### src/rtl/deck_controller.sv
`timescale 1ns/1ps
`default_nettype none
// ============================================================================
// Module   : deck_controller
// Purpose  : Fills the 52-card deck RAM, lends the RAM port to the shuffler,
//            then serves single-card draws. Optional watchdog: DECK_TIMEOUT_EN.
// Revision : 1.0 - initial release
// ============================================================================
module deck_controller #(
  parameter int DECK_SIZE = 52,
  parameter int ADDR_W    = 6,
  parameter int DATA_W    = 4,
  parameter int TIMEOUT   = 4095
) (
  input  logic              clock,
  input  logic              reset,
  input  logic              new_deck,
  input  logic              draw_req,
  output logic [DATA_W-1:0] card,
  output logic              card_valid,
  output logic              ready,
  output logic              deck_empty,
  output logic [ADDR_W-1:0] cards_left,
  output logic              shuf_start,
  input  logic              shuf_finish,
  input  logic [ADDR_W-1:0] shuf_addr,
  input  logic [DATA_W-1:0] shuf_data,
  input  logic              shuf_wren,
  output logic [ADDR_W-1:0] ram_addr,
  output logic [DATA_W-1:0] ram_data,
  output logic              ram_wren,
  input  logic [DATA_W-1:0] ram_q,
  output logic              shuf_err
);

  typedef enum logic [2:0] {
    S_IDLE    = 3'd0,
    S_FILL    = 3'd1,
    S_SHUFFLE = 3'd2,
    S_READY   = 3'd3,
    S_READ    = 3'd4,
    S_DELIVER = 3'd5
  } state_t;

  localparam logic [ADDR_W-1:0] c_last_addr = ADDR_W'(DECK_SIZE - 1);
  localparam logic [ADDR_W-1:0] c_deck_cnt  = ADDR_W'(DECK_SIZE);
  localparam logic [DATA_W-1:0] c_top_rank  = DATA_W'(13);
  localparam logic [DATA_W-1:0] c_low_rank  = DATA_W'(1);
  localparam int                c_wd_w      = $clog2(TIMEOUT + 1);

  state_t              r_state;
  logic [ADDR_W-1:0]   r_fill_ptr;
  logic [DATA_W-1:0]   r_rank;
  logic [ADDR_W-1:0]   r_draw_ptr;
  logic [DATA_W-1:0]   r_card;
  logic                r_card_valid;
  logic                r_ready;
  logic                r_deck_empty;
  logic [ADDR_W-1:0]   r_cards_left;
  logic                r_shuf_start;

`ifdef DECK_TIMEOUT_EN
  logic [c_wd_w-1:0]   r_wd_cnt;
  logic                r_shuf_err;
  assign shuf_err = r_shuf_err;
`else
  logic [c_wd_w-1:0]   w_unused_timeout;
  assign w_unused_timeout = c_wd_w'(TIMEOUT);
  assign shuf_err         = 1'b0;
`endif

  assign card       = r_card;
  assign card_valid = r_card_valid;
  assign ready      = r_ready;
  assign deck_empty = r_deck_empty;
  assign cards_left = r_cards_left;
  assign shuf_start = r_shuf_start;

  // The shuffler owns the port combinationally for the whole of SHUFFLE.
  always_comb begin
    ram_addr = r_draw_ptr;
    ram_data = '0;
    ram_wren = 1'b0;
    case (r_state)
      S_FILL: begin
        ram_addr = r_fill_ptr;
        ram_data = r_rank;
        ram_wren = 1'b1;
      end
      S_SHUFFLE: begin
        ram_addr = shuf_addr;
        ram_data = shuf_data;
        ram_wren = shuf_wren;
      end
      default: ;
    endcase
  end

  always_ff @(posedge clock) begin
    if (reset) begin
      r_state      <= S_IDLE;
      r_fill_ptr   <= '0;
      r_rank       <= c_low_rank;
      r_draw_ptr   <= '0;
      r_card       <= '0;
      r_card_valid <= 1'b0;
      r_ready      <= 1'b0;
      r_deck_empty <= 1'b1;
      r_cards_left <= '0;
      r_shuf_start <= 1'b0;
`ifdef DECK_TIMEOUT_EN
      r_wd_cnt     <= '0;
      r_shuf_err   <= 1'b0;
`endif
    end else begin
      r_card_valid <= 1'b0;
`ifdef DECK_TIMEOUT_EN
      r_shuf_err   <= 1'b0;
`endif
      case (r_state)
        S_IDLE: begin
          if (new_deck) begin
            r_fill_ptr <= '0;
            r_rank     <= c_low_rank;
            r_state    <= S_FILL;
          end
        end
        S_FILL: begin
          r_fill_ptr <= r_fill_ptr + 1'b1;
          r_rank     <= (r_rank == c_top_rank) ? c_low_rank : r_rank + 1'b1;
          if (r_fill_ptr == c_last_addr) begin
            r_shuf_start <= 1'b1;
            r_state      <= S_SHUFFLE;
`ifdef DECK_TIMEOUT_EN
            r_wd_cnt     <= '0;
`endif
          end
        end
        S_SHUFFLE: begin
          if (shuf_finish) begin
            r_shuf_start <= 1'b0;
            r_ready      <= 1'b1;
            r_draw_ptr   <= '0;
            r_cards_left <= c_deck_cnt;
            r_deck_empty <= 1'b0;
            r_state      <= S_READY;
          end
`ifdef DECK_TIMEOUT_EN
          else if (r_wd_cnt == c_wd_w'(TIMEOUT - 1)) begin
            r_shuf_start <= 1'b0;
            r_shuf_err   <= 1'b1;
            r_state      <= S_IDLE;
          end else begin
            r_wd_cnt <= r_wd_cnt + 1'b1;
          end
`endif
        end
        S_READY: begin
          // A new deck discards whatever is left of the current one.
          if (new_deck) begin
            r_ready      <= 1'b0;
            r_cards_left <= '0;
            r_deck_empty <= 1'b1;
            r_fill_ptr   <= '0;
            r_rank       <= c_low_rank;
            r_state      <= S_FILL;
          end else if (draw_req && (r_cards_left != '0)) begin
            r_ready <= 1'b0;
            r_state <= S_READ;
          end
        end
        S_READ: begin
          r_state <= S_DELIVER;
        end
        S_DELIVER: begin
          r_card       <= ram_q;
          r_card_valid <= 1'b1;
          r_draw_ptr   <= r_draw_ptr + 1'b1;
          r_cards_left <= r_cards_left - 1'b1;
          r_deck_empty <= (r_cards_left == ADDR_W'(1));
          r_ready      <= 1'b1;
          r_state      <= S_READY;
        end
        default: r_state <= S_IDLE;
      endcase
    end
  end

endmodule
`default_nettype wire

### config.mk
export PLATFORM = ihp-sg13g2
export DESIGN_NAME = deck_controller
export DESIGN_NICKNAME = d
export VERILOG_FILES = /design/src/rtl/deck_controller.sv
export SDC_FILE = /design/constraint.sdc
export NUM_CORES = 1
export LEC_CHECK = 0
export ABC_AREA = 1
export BUFFER_PORTS_ARGS = -buffer_cell sg13g2_buf_4
export CORE_ASPECT_RATIO = 1.4
export CORE_MARGIN = 22
export CORE_UTILIZATION = 50
export CTS_BUF_LIST = sg13g2_buf_8
export DETAILED_ROUTE_END_ITERATION = 16
export GPL_ROUTABILITY_DRIVEN = 0
export HOLD_SLACK_MARGIN = 0.08
export PLACE_DENSITY_LB_ADDON = 0.08
export RECOVER_POWER = 50
export SLEW_MARGIN = 25
export SYNTH_ARGS = -nofsm -noshare
export SYNTH_HDL_FRONTEND = slang
export SYNTH_SLANG_ARGS = --single-unit
### constraint.sdc
create_clock -name clock -period 1.2 [get_ports clock]
set_clock_uncertainty 0.2 [all_clocks]
set_input_delay 0.24 -clock clock [delete_from_list [all_inputs] [get_ports clock]]
set_output_delay 0.24 -clock clock [all_outputs]
set_load 0.01 [all_outputs]
==> results of run 1 <==
cell usage after synthesis, drive strengths merged (4+ instances only):
| cell | instances |
|---|---|
| a21oi | 31 |
| nand2b | 4 |
| o21ai | 25 |
| nand2 | 45 |
| inv | 30 |
| a22oi | 7 |
| nand3 | 10 |
| nor2b | 5 |
| nor3 | 6 |
| dfrbpq | 33 |
| buf | 7 |
| nor2 | 26 |
repair_timing:
item | CTS | global route
setup buffers | 7 | 12
pin swaps | 9 | 12
setup endpoints to repair | 33 | 43
hold endpoints to repair | 7 | 0
resized for setup | 21 | 39
hold buffers | 5 | 0
metrics by stage:
stage,hold slack (ns),setup slack [ns],cell area (um2),std cells,utilization
3_3_place_gp,0.0904,-0.0684,4690,371,0.713
2_1_floorplan,0.0787,0.00302,3680,280,-
5_1_grt,0.0942,-0.244,5350,405,0.813
3_5_place_dp,0.100,-0.0877,4690,371,0.713
6_report,0.0967,-0.178,5350,405,0.813
4_1_cts,0.109,-0.188,5150,399,0.783
routing by layer:
layer | global-route usage | vias up
Metal1 | - | 1133
Metal4 | 0.00151 | 2
Metal5 | 0 | -
Metal2 | 0.199 | 876
Metal3 | 0.0951 | 70
state kept, by name, summed over array words and instances (netlist names):
signal / flops
cards_left: 6
r_draw_ptr: 6
r_fill_ptr: 6
card: 4
r_rank: 4
r_state: 3
card_valid: 1
deck_empty: 1
ready: 1
shuf_start: 1
worst register-to-register path: stages (launching register included):
cell and delay (ns):
sg13g2_dfrbpq_2 0.19, sg13g2_inv_4 0.03, sg13g2_nor2_2 0.04, sg13g2_buf_2 0.08, sg13g2_buf_1 0.07, sg13g2_buf_1 0.07, sg13g2_nand3_1 0.04, sg13g2_nand2_1 0.06
sg13g2_nor2_2 0.08, sg13g2_nand3_1 0.13, sg13g2_buf_1 0.11, sg13g2_nor3_2 0.06
report_power, final:
| group | internal, mW | switching [mW] |
|---|---|---|
| sequential | 1.68 | 0.0705 |
| combinational | 0.714 | 0.760 |
| clock | 0.567 | 0.318 |
| total | 2.96 | 1.15 |
worst paths after layout:
| kind | from | end | slack (ns) | cells past startpoint |
|---|---|---|---|---|
| max | r_state[0]$_SDFFE_PP0P_ | ram_addr[5] | -0.18 | 8 |
| min reg2reg | ready$_SDFFE_PP0P_ | ready$_SDFFE_PP0P_ | 0.11 | 2 |
| max reg2reg | r_state[0]$_SDFFE_PP0P_ | r_state[2]$_SDFFE_PP0P_ | -0.08 | 11 |
| min | reset | card_valid$_SDFF_PP0_ | 0.1 | 3 |
kinds of logic (layout without fill, tap and decap cells):
| group | count (synthesis) | in the layout |
|---|---|---|
| flip-flops | 33 | 33 |
| XOR/XNOR | 4 | 4 |
| AND/OR/NAND/NOR | 104 | 104 |
| other | 2 | 34 |
| AO/OA/AOI/OAI | 68 | 68 |
| buffers and inverters | 37 | 162 |
final cells by class:
cell class,instances,area (um2),share of cell area
clock buffers,9,212,0.0397
multi-input cells,176,1700,0.319
repair buffers,116,1330,0.248
inverters,30,196,0.0367
tie cells,34,247,0.0462
clock inverters,7,38.1,0.00713
flip-flops and latches,33,1620,0.303
==> impl.org, run 1 <==
** Run status
- Outcome :: finished with violations
- The final reports fail on setup timing.

** STA
- Worst Tran Pin Value :: 0.200 ns
- Setup repair after global routing could not meet its margin everywhere.
- The max-fanout violation count came to 0.
- Final setup violating endpoints :: 31
- In the finished design, the share of the clock period the worst path needs comes to 1.15.
- The final hold violation count is 0.
- Slack of the critical path :: -0.178 ns
- Shortest period the worst path allows :: 1.38 ns
- In this run the tightest slew margin relative to its limit is 0.920.
- Setup TNS :: -2.40 ns
- Static timing analysis puts the maximum clock frequency at 0.725 GHz.
- Number of max-slew violations in the final report :: 0

** Placement
- Quantity of I/O buffers inserted on ports :: 44
- Post-detail-place hpwl :: between 6 and 7 mm

** Routing
- Post-route DRC :: 0
- Sum of Metal3 wire segment lengths after detailed routing :: 2.93 mm
- In the routed layout, each cell is associated on average with a via count of 5.14.
- Routed wl Metal4 :: 411 um
- Overall routed net length :: 8.02 mm
- DRT Metal2 WL :: 4.67 mm
- Detailed-router iteration count before antenna repair :: 5
- The detailed router finished its first iteration with 179 violations.
- After detailed routing, the average wire length per cell comes to roughly 20 um.
- The count of nets left with antenna violations once routing finished came out at 0.
- Vias after detailed routing :: 2081

** Worst setup path
- Ordered list of cells on the worst path :: inv_4, nand2_2, nor2_2, buf_8, nor2_2, inv_4, o21ai_1, buf_4
- Cell type group with the largest total delay on the critical path :: buffers and inverters
- Startpoint Class :: flop
- Together, buffers and inverters on the worst path number 4.
- Crit path kind :: reg -> out
- Among all stages on the critical path, the largest delay is contributed by sg13g2_dfrbpq_2.
- Arrival time at the worst endpoint :: 0.94 ns
- Maximum fanout along the worst path :: 7
- Data on the critical path is required at its endpoint by around 0.76 ns.
- The worst setup path is captured at an output port.
- Slowest cell delay on critical path :: 0.19 ns

** Yosys
- Combinational family with the most area after synthesis :: simple AND/OR/NAND/NOR gates
- Averaged over all synthesized cells, the footprint is 13.8 um2.
- In the synthesized netlist the dominant register cell turns out to be sg13g2_dfrbpq_1.
- By area the synthesized netlist is led by sg13g2_dfrbpq_1 (47%), sg13g2_nand2_1 (9.3%), sg13g2_a21oi_1 (7.9%), sg13g2_o21ai_1 (6.6%), sg13g2_nor2_1 (4.7%).
- Of all cell types, the one taking the most synthesized area is sg13g2_dfrbpq_1.
- Area share of xor/xnor cells in the synthesized design :: 0.0169
- Sequential element share of the synthesized area :: 0.472
- After synthesis the netlist holds a flip-flop and latch count of 33.
- Post-synthesis share of cell area spent on and, or, nand and nor gates :: 0.248
- The share of synthesized area in the top cell type comes to 0.472.
- After synthesis the cells add up to 3430 um2.
- The number of different library cells used by synthesis comes to 29.
- Post-synthesis mux area share :: 0
- The cell count after synthesis came out at 248.
- Count of warnings emitted by yosys :: 1
- The compound-cell area share of the yosys netlist is 0.192.

** GRT
- Global-route wire length before repair :: 12.2 mm
- Largest net degree at the start of global routing :: 9
- Overflow after GRT :: 0
- Via count of the first global-routing pass :: 1987
- The initial antenna violation count is 0.
- GRT Total Usage :: 0.0706

** Min path
- The min-delay analysis places its worst path in the category in -> reg.

** Final layout
- Number of nets in the finished design :: 420
- Of the cells placed in the final design, the portion with a size suffix greater than 1 is 0.274.
- Most used cells in the layout excluding fill and tap cells :: sg13g2_buf_1 (54), sg13g2_buf_4 (34), sg13g2_tiehi (33)
- The layout has about 280 filler cells.
- Count of inserted antenna diode cells :: 0
- Leading cell type in the layout, fill and taps excluded :: sg13g2_buf_1
- Compared with the post-synthesis result, the final layout area differs by 56.0%.

** Clocking
- The cell sitting at the root of the clock tree is a sg13g2_buf_8.
- Clock insertion delay at the later pin of the skew report :: between 0.15 and 0.2 ns
- CTS built an H-tree with a depth of 3.
- The longest clock path from root to sink contains 2 buffers.
- For this design, the sink count on the clock tree is 33.
- TritonCTS buffer count :: 9
- Clock-pin slew was measured on the worst setup and hold paths at about 0.03 ns.
- TritonCTS clock tree :: built

** Die
- The die is roughly 110 um wide.
- Well Taps :: 0
- Count of boundary I/O pins :: 46
- The floorplan step defined a core boundary enclosing 6580 um2.
- The die is between 100 and 150 um tall.
- For this configuration, the core starts out at a cell density of 0.521.
- The die covers 16200 um2.
- Number of rows in the core area :: 25

** Power and ir drop
- Overall power consumption after layout is estimated at 4.11 mW.
- Dividing total power by cell area gives a power density of roughly 770 nW/um2.
- Leakage power :: 117 nW
- Across the VDD grid, the largest voltage drop is ~15 mV.

** Job
- Across the run, the number of max-cap violations was 0.
Note: power is estimated with default switching activity, not from simulation.
==> run 2: changes to the inputs <==
CORE_UTILIZATION = 49   (was 50)
CTS_BUF_LIST = unset   (was sg13g2_buf_8)
==> run 2 against run 1 <==
Effect of this change:
- the run still ends with setup timing unresolved
- global-route usage grew 0.16 points
- via count grew 3.2%
- flip-flop and latch count is the same
- cell count grew 1.2%
- critical path depth is the same
- die area grew 1.3%
- power shrank 4.7%
- combinational power grew 7%
- sequential share of layout area shrank 0.67 points
- wire length grew 8.2%
- worst hold slack gained 0.012 ns
- clock power shrank 34%
- critical endpoint is now ram_addr[0]
- largest cell class unchanged
- largest power group unchanged
==> impl.org, run 2 (synthesis results as in run 1) <==
** GRT
- The initial antenna violation count is 0 (unchanged).
- Global-route wire length before repair :: 12.6 mm (+3.5%)
- Overflow after GRT :: 0 (unchanged)
- The via count of the first global-routing pass is 2062 (+3.8%).
- Largest net degree at the start of global routing :: 9 (unchanged)
- GRT Total Usage :: 0.0722 (+0.00155)

** Final layout
- The total non-filler cell area in the finished layout is 5470 um2 (+2.3%).
- Count of inserted antenna diode cells :: 0 (unchanged)
- Synth-to-Final Area Change :: 59.5%
- Fraction of final layout cells with drive strength greater than 1 :: 0.317 (+0.0430)
- Final core area utilization :: 0.820 (+0.00717)
- Number of nets in the finished design :: 425 (+1.2%)
- Leaving out fill and tap cells, the most frequent cell in the layout is sg13g2_buf_1.
- In the layout the commonest cells are sg13g2_buf_1 (51), sg13g2_buf_4 (45), sg13g2_tiehi (33).
- The non-filler instance count after layout is 410 (+1.2%).

** Worst setup path
- Slowest cell delay on critical path :: 0.20 ns (about the same)
- Maximum fanout along the worst path :: 3 (-4)
- Arrival time at the worst endpoint :: 1.04 ns (+0.10 ns)
- STA classifies the critical path endpoint as an output port.
- Crit. Startpoint :: r_state[0]$_SDFFE_PP0P_
- Startpoint of the lowest-slack register-to-register path :: r_state[0]$_SDFFE_PP0P_
- The count of cells along the worst register-to-register path was 11 (unchanged).
- Buffer and inverter count on the worst path :: 3 (-1)
- The signal on the critical path passes through inv_4, nor2_2, nand2_2, buf_8, nor2b_2, a21oi_2, o21ai_1, buf_4.
- The endpoint required time on the critical path is 0.76 ns (about the same).
- Register-to-register setup slack :: -0.17 ns (-0.09 ns)
- Crit path kind :: reg -> out
- Terminus of the critical flop-to-flop path :: card[2]$_SDFFE_PP0P_
- In this design, the largest share of critical-path delay is due to buffers and inverters.
- Among all stages on the critical path, the largest delay is contributed by sg13g2_dfrbpq_2.
- Startpoint Class :: flop

** Placement
- Post-placement cell area :: 4740 um2 (+1.2%)
- The detailed placer's ending HPWL was 6.12 mm (+0.69%).
- Setup Slack @ Placement :: -0.104 ns (-0.0159 ns)
- # placed instances :: 376 (+1.3%)
- Quantity of I/O buffers inserted on ports :: 44 (unchanged)

** Min path
- The worst hold path terminates at shuf_start$_SDFFE_PP0P_.
- Min-Delay Path Class :: reg -> reg
- HP Start :: shuf_start$_SDFFE_PP0P_
- Hold path depth :: 2 (-1)

** Clocking
- Depth of the CTS H-tree :: 3 (unchanged)
- Buffer depth of the longest clock path :: 2 (unchanged)
- The clock sink total is 33 (unchanged).
- The TritonCTS buffer count came to 9 (unchanged).
- Root Driver :: sg13g2_buf_4
- The clock latency of the later-clocked register in the worst-skew pair was 0.23 ns (+0.06 ns).
- TritonCTS clock tree :: built
- The clock transition at the register clock pins on the worst setup and hold paths after CTS was 0.04 ns (about the same).

** Power and ir drop
- The total power divided by cell area is 716 nW/um2 (-6.9%).
- Leakage power :: 118 nW (+0.47%)
- The overall power was 3.92 mW (-4.7%).
- The maximum vdd drop was 7.76 mV (-49%).

** STA
- Final setup violating endpoints :: 35 (+13%)
- The slew at the pin closest to its max-slew limit was 0.191 ns (-0.00935 ns).
- Number of max-slew violations in the final report :: 0 (unchanged)
- The final hold violation count is 0 (unchanged).
- Setup repair after global routing could not meet its margin everywhere.
- Final-layout worst hold slack :: 0.109 ns (+0.0121 ns)
- Worst max-slew margin expressed relative to the limit :: 0.924 (+0.00373)
- Share of the clock period used by the worst path :: 1.23 (+0.0831)
- Setup TNS :: -5.64 ns (-3.24 ns)
- Max-fanout violation count :: 0 (unchanged)
- The minimum setup slack in the final design is -0.278 ns (-0.0997 ns).
- Shortest period the worst path allows :: 1.48 ns (+0.0997 ns)
- The peak clock frequency supported by timing came to 0.676 GHz (-6.7%).

** Die
- CORE AREA :: 6670 um2 (+1.4%)
- Die Y-Extent :: 143 um (+0.70%)
- The I/O pin count was 46 (unchanged).
- The die outline width came to 115 um (+0.62%).
- The total die area was 16400 um2 (+1.3%).
- Well Taps :: 0 (unchanged)
- Number of rows in the core area :: 25 (unchanged)
- The starting density of the core is 0.514 (-0.00709).

** Job
- Number of maximum-capacitance violations :: 0 (unchanged)

** Routing
- The DRC marker count from the first detailed-route iteration is 120 (-33%).
- The routed length per instance is 21.2 um (+6.8%).
- Sum of Metal3 wire segment lengths after detailed routing :: 3.19 mm (+8.9%)
- Uppermost signal routing layer after detailed routing :: Metal4
- DRT Metal2 WL :: 5.00 mm (+7.0%)
- The detailed-route wire length is 8.68 mm (+8.2%).
- Post-route DRC :: 0 (unchanged)
- Vias per cell :: 5.24 (+2.0%)
- The detailed-routing iteration count for the pre-antenna-repair pass came to 4 (-1).
- Antenna Violating Nets Remaining :: 0 (unchanged)
- Vias after detailed routing :: 2148 (+3.2%)
- The total length of routed Metal4 wires is 479 um (+17%).

** Run status
- The final reports fail on setup timing.
- Outcome :: finished with violations
## run 2: worst max-delay path by stage
stage | to | cells after the start
2_1_floorplan | ram_addr[0] | 8
3_3_place_gp | r_state[0]$_SDFFE_PP0P_ | 9
3_5_place_dp | r_state[0]$_SDFFE_PP0P_ | 9
4_1_cts | ram_addr[5] | 7
5_1_grt | ram_addr[0] | 8
6_report | ram_addr[0] | 8
## run 2: cell type report
type | count | area [um2]
clock inverter | 7 | 38.1
sequential | 33 | 1620
multi-input combinational | 176 | 1740
fill | 291 | 1200
inverter | 30 | 198
tie | 34 | 247
clock buffer | 9 | 131
timing repair buffer | 121 | 1490
## run 2: report_power, final
group / switching (mW) / internal (mW) / total, mW
registers: 0.0694 / 1.67 / 1.74
clock network: 0.296 / 0.292 / 0.588
logic: 0.790 / 0.794 / 1.58
## run 2: worst min-delay path: cells and delay by family, from the launching register on
kind	cells	cell delay [ns]
simple gates	1	0.04
flops	1	0.19
compound gates	1	0.04
## run 2: routing by layer
metal	GRT usage	vias up
Metal1	-	1139
Metal3	0.0917	76
Metal5	0	-
Metal4	0.00149	0
Metal2	0.211	933
## run 2: timing repair
| item | 4_1_cts | 5_1_grt |
|---|---|---|
| hold buffers | 6 | 0 |
| resized for setup | 44 | 34 |
| setup buffers | 11 | 10 |
| setup endpoints to repair | 34 | 43 |
| pin swaps | 20 | 20 |
| hold endpoints to repair | 9 | 0 |
==> run 3: changes to the inputs <==
ABC_AREA = unset   (was 1)
CORE_UTILIZATION = 50   (was 49)
==> run 3 against run 2 <==
Effect of this change:
- the run still ends with setup timing unresolved
- power down 4.1%
- worst hold slack lost 0.010 ns
- count of clock-buffer cells in the layout did not move
- via count is 0.47% lower
- non-clock buffer count rose by 7
- largest power group unchanged
- wire length down 3.9%
==> impl.org, run 3 <==
** Routing
- The total length of routed Metal4 wires came to 323 um (-33%).
- Sum of Metal3 wire segment lengths after detailed routing :: 3.09 mm (-3.2%)
- The count of vias placed by the detailed router is 2138 (-0.47%).
- Vias per cell :: 5.31 (+1.3%)
- The detailed-routing iteration count for the pre-antenna-repair pass was 4 (unchanged).
- Post-route DRC :: 0 (unchanged)
- The detailed-route wire length is 8.34 mm (-3.9%).
- Antenna Violating Nets Remaining :: 0 (unchanged)
- Average wire per standard cell :: 20.7 um (-2.3%)
- DRT Metal2 WL :: 4.92 mm (-1.6%)
- 1st-iter DRT viols :: 171 (+43%)

** Clocking
- The clock sink total is 33 (unchanged).
- The clock transition at the register clock pins on the worst setup and hold paths after CTS was 0.04 ns (about the same).
- The number of H-tree levels was 3 (unchanged).
- The TritonCTS buffer count was 9 (unchanged).
- The maximum root-to-sink buffer count was 2 (unchanged).
- Clock tree synthesis selected as its root buffer the cell sg13g2_buf_4.
- Clock insertion delay at the later pin of the skew report :: 0.23 ns (about the same)
- TritonCTS built the clock tree.

** Yosys
- After synthesis, the cell types taking the most area are sg13g2_dfrbpq_1 (45%), sg13g2_a21oi_1 (6.6%), sg13g2_nand2_1 (6.5%), sg13g2_nor2_1 (4.4%), sg13g2_o21ai_1 (3.5%).
- Leading register cell type out of synthesis :: sg13g2_dfrbpq_1
- Area of the mapped netlist :: 3590 um2 (+4.9%)
- Cell type with the highest aggregate area in the netlist :: sg13g2_dfrbpq_1
- The synthesized area divided by synthesized cell count is 14.9 um2 (+7.9%).
- Sequential element share of the synthesized area :: 0.450 (-0.0219)
- The post-synthesis cell count is 241 (-2.8%).
- The number of unique standard cell types used by synthesis came to 35 (+21%).
- The commonest cells after synthesis are sg13g2_dfrbpq_1 (33), sg13g2_nand2_1 (32), sg13g2_a21oi_1 (26), sg13g2_nor2_1 (22), sg13g2_o21ai_1 (14).
- Most instantiated library cell after synthesis :: sg13g2_dfrbpq_1
- Share of the synthesized area in the top cell type :: 0.450 (-0.0219)
- The number of warnings printed during yosys synthesis is 1 (unchanged).
- Number of synthesized register bits :: 33 (unchanged)

** Job
- The reported max-cap violation count came to 0 (unchanged).

** GRT
- Via count of the first global-routing pass :: 1988 (-3.6%)
- GRT Total Usage :: 0.0670 (-0.00517)
- Antenna violations before repair :: 0 (unchanged)
- The pin count of the biggest net entering global routing came to 9 (unchanged).
- Overflow after GRT :: 0 (unchanged)
- Global-route wire length before repair :: 12.5 mm (-1.2%)

** Final layout
- The total of fill cells in the finished design was 317 (+8.9%).
- Most used cells in the layout excluding fill and tap cells :: sg13g2_buf_1 (52), sg13g2_buf_4 (47), sg13g2_tiehi (33)
- The antenna diode instance count came to 0 (unchanged).
- The layout cell share with drive strength beyond 1 was 0.293 (-0.0243).
- Synth-to-Final Area Change :: 57.0%
- Number of nets in the finished design :: 418 (-1.6%)
- Leading cell type in the layout, fill and taps excluded :: sg13g2_buf_1
- Post-route design area :: 5640 um2 (+3.2%)
- The final core utilization was 0.803 (-0.0171).

** STA
- Final number of hold-violating endpoints :: 0 (unchanged)
- Number of max-slew violations in the final report :: 0 (unchanged)
- The remaining max-slew budget at the tightest pin was 0.927 (+0.00304).
- Shortest period the worst path allows :: 1.50 ns (+0.0208 ns)
- Slack of the critical path :: -0.299 ns (-0.0208 ns)
- Max-fanout violation count :: 0 (unchanged)
- Max Freq :: 0.667 GHz (-1.4%)
- Setup repair after global routing could not meet its margin everywhere.
- Final setup violating endpoints :: 43 (+23%)
- The slew at the pin closest to its max-slew limit is 0.183 ns (-0.00762 ns).
- Share of the clock period used by the worst path :: 1.25 (+0.0173)

** Run status
- Violated checks :: setup timing
- Outcome :: finished with violations

** Worst setup path
- Startpoint of the lowest-slack register-to-register path :: r_state[1]$_SDFFE_PP0P_
- Critical path endpoint category :: output port
- Required @ worst endpoint :: 0.76 ns (about the same)
- The maximum single-stage delay on the critical path is 0.19 ns (about the same).
- Crit path kind :: reg -> out
- Among the stages of the critical path, the cell type that occurs most often is sg13g2_nor2_2.
- Traced cell by cell, the critical path runs through nand2b_2, nor2_2, nor2_2, nand2_2, nand3_1, buf_4.
- Cell type group with the largest total delay on the critical path :: simple AND/OR/NAND/NOR gates
- The largest fanout on the critical path was 6 (+3).
- Tracing the worst setup path back leads to its startpoint at r_state[1]$_SDFFE_PP0P_.
- The worst setup path is launched from a flop.
- Arrival time at the worst endpoint :: 1.06 ns (+0.02 ns)
- For this design, the slowest cell found on the critical path is sg13g2_dfrbpq_2.
- The buffers plus inverters on the worst setup path is 1 (-2).

** Power and ir drop
- The total power divided by cell area came to 666 nW/um2 (-7.1%).
- Worst ir drop on vdd :: 8.62 mV (+11%)
- The total leakage power was 129 nW (+9.6%).

** Die
- Floorplan die width :: 116 um (+0.85%)
- The well-tap cell count was 0 (unchanged).
- CORE AREA :: 7030 um2 (+5.4%)
- The number of standard-cell rows in the floorplan was 26 (+4.0%).
- The I/O pin count is 46 (unchanged).
- Initial core utilization :: 0.511 (-0.00266)
- Die outline area :: 16700 um2 (+1.8%)
- The height of the die was 144 um (+0.95%).

** Placement
- Post-placement cell area :: 4860 um2 (+2.6%)
- The detailed placer's ending HPWL came to 6.08 mm (-0.54%).
- Quantity of I/O buffers inserted on ports :: 44 (unchanged)

** Min path
- HP Start :: card[0]$_SDFFE_PP0P_
- In this run the worst hold path is classified as reg -> reg.
==> run 3: changes by cell type after synthesis, moves of 5 or more <==
cell / delta
sg13g2_nand2_1: -12
sg13g2_nand2b_1: +6
sg13g2_and2_1: +5
sg13g2_mux2_1: +5
sg13g2_nand3b_1: +6
sg13g2_inv_1: -12
sg13g2_o21ai_1: -11
==> run 3: cell families after synthesis <==
logic type             share of synthesized area
XOR/XNOR                                 0.00808
AO/OA/AOI/OAI                              0.169
buffers and inverters                     0.0666
flip-flops                                 0.450
AND/OR/NAND/NOR                            0.272
multiplexers                              0.0308
other                                    0.00404
==> run 3: metrics by stage <==
| stage | setup slack [ns] | cells | hold WS [ns] | total power, mW | TNS (ns) |
|---|---|---|---|---|---|
| after CTS | -0.276 | 394 | 0.108 | 3.52 | -3.86 |
| after global placement | -0.0501 | 367 | 0.0911 | 2.73 | -0.539 |
| after global routing | -0.391 | 403 | 0.116 | 3.95 | -9.37 |
| final | -0.299 | 403 | 0.0985 | 3.76 | -6.39 |
| after detailed placement | -0.0604 | 367 | 0.0959 | 2.74 | -0.925 |
| after floorplan | 0.000702 | 273 | 0.0886 | 2.29 | 0 |
==> run 3: cell type report <==
type	instances	area, um2	area share
multi-input cells	179	1880	0.333
repair buffers	128	1660	0.294
flip-flops and latches	33	1620	0.287
tie cells	34	247	0.0437
clock buffers	9	131	0.0232
inverters	13	72.6	0.0129
clock inverters	7	38.1	0.00675
==> run 3: per-layer routing <==
layer	global-route usage	part of all wire
Metal2	0.200	0.59
Metal3	0.0840	0.37
Metal4	0	0.039
Metal5	0	0
==> run 3: worst min-delay path, delay by kind of cell, from the launching register on <==
family             cells  cell delay, ns
AOI/OAI and AO/OA      1            0.05
DFF                    1            0.18
and+or+nand+nor        1            0.03
==> run 3: report_power, final <==
part | switching, mW | internal, mW | total [mW]
Sequential | 0.0591 | 1.63 | 1.68
Combinational | 0.638 | 0.869 | 1.51
Clock | 0.273 | 0.292 | 0.565
==> run 3: path summary, 6_finish.rpt <==
path / end / slack [ns] / cells after the start
min reg2reg: card[0]$_SDFFE_PP0P_ / 0.1 / 2
max: ram_addr[0] / -0.30 / 6
max reg2reg: r_fill_ptr[3]$_SDFFE_PP0P_ / -0.24 / 10
min: card[0]$_SDFFE_PP0P_ / 0.1 / 2
==> run 3: what timing repair did <==
item	4_1_cts	5_1_grt
pin swaps	14	16
setup buffers	7	13
hold endpoints to repair	8	0
hold buffers	5	0
endpoints found under the setup margin	41	44
resized for setup	35	39
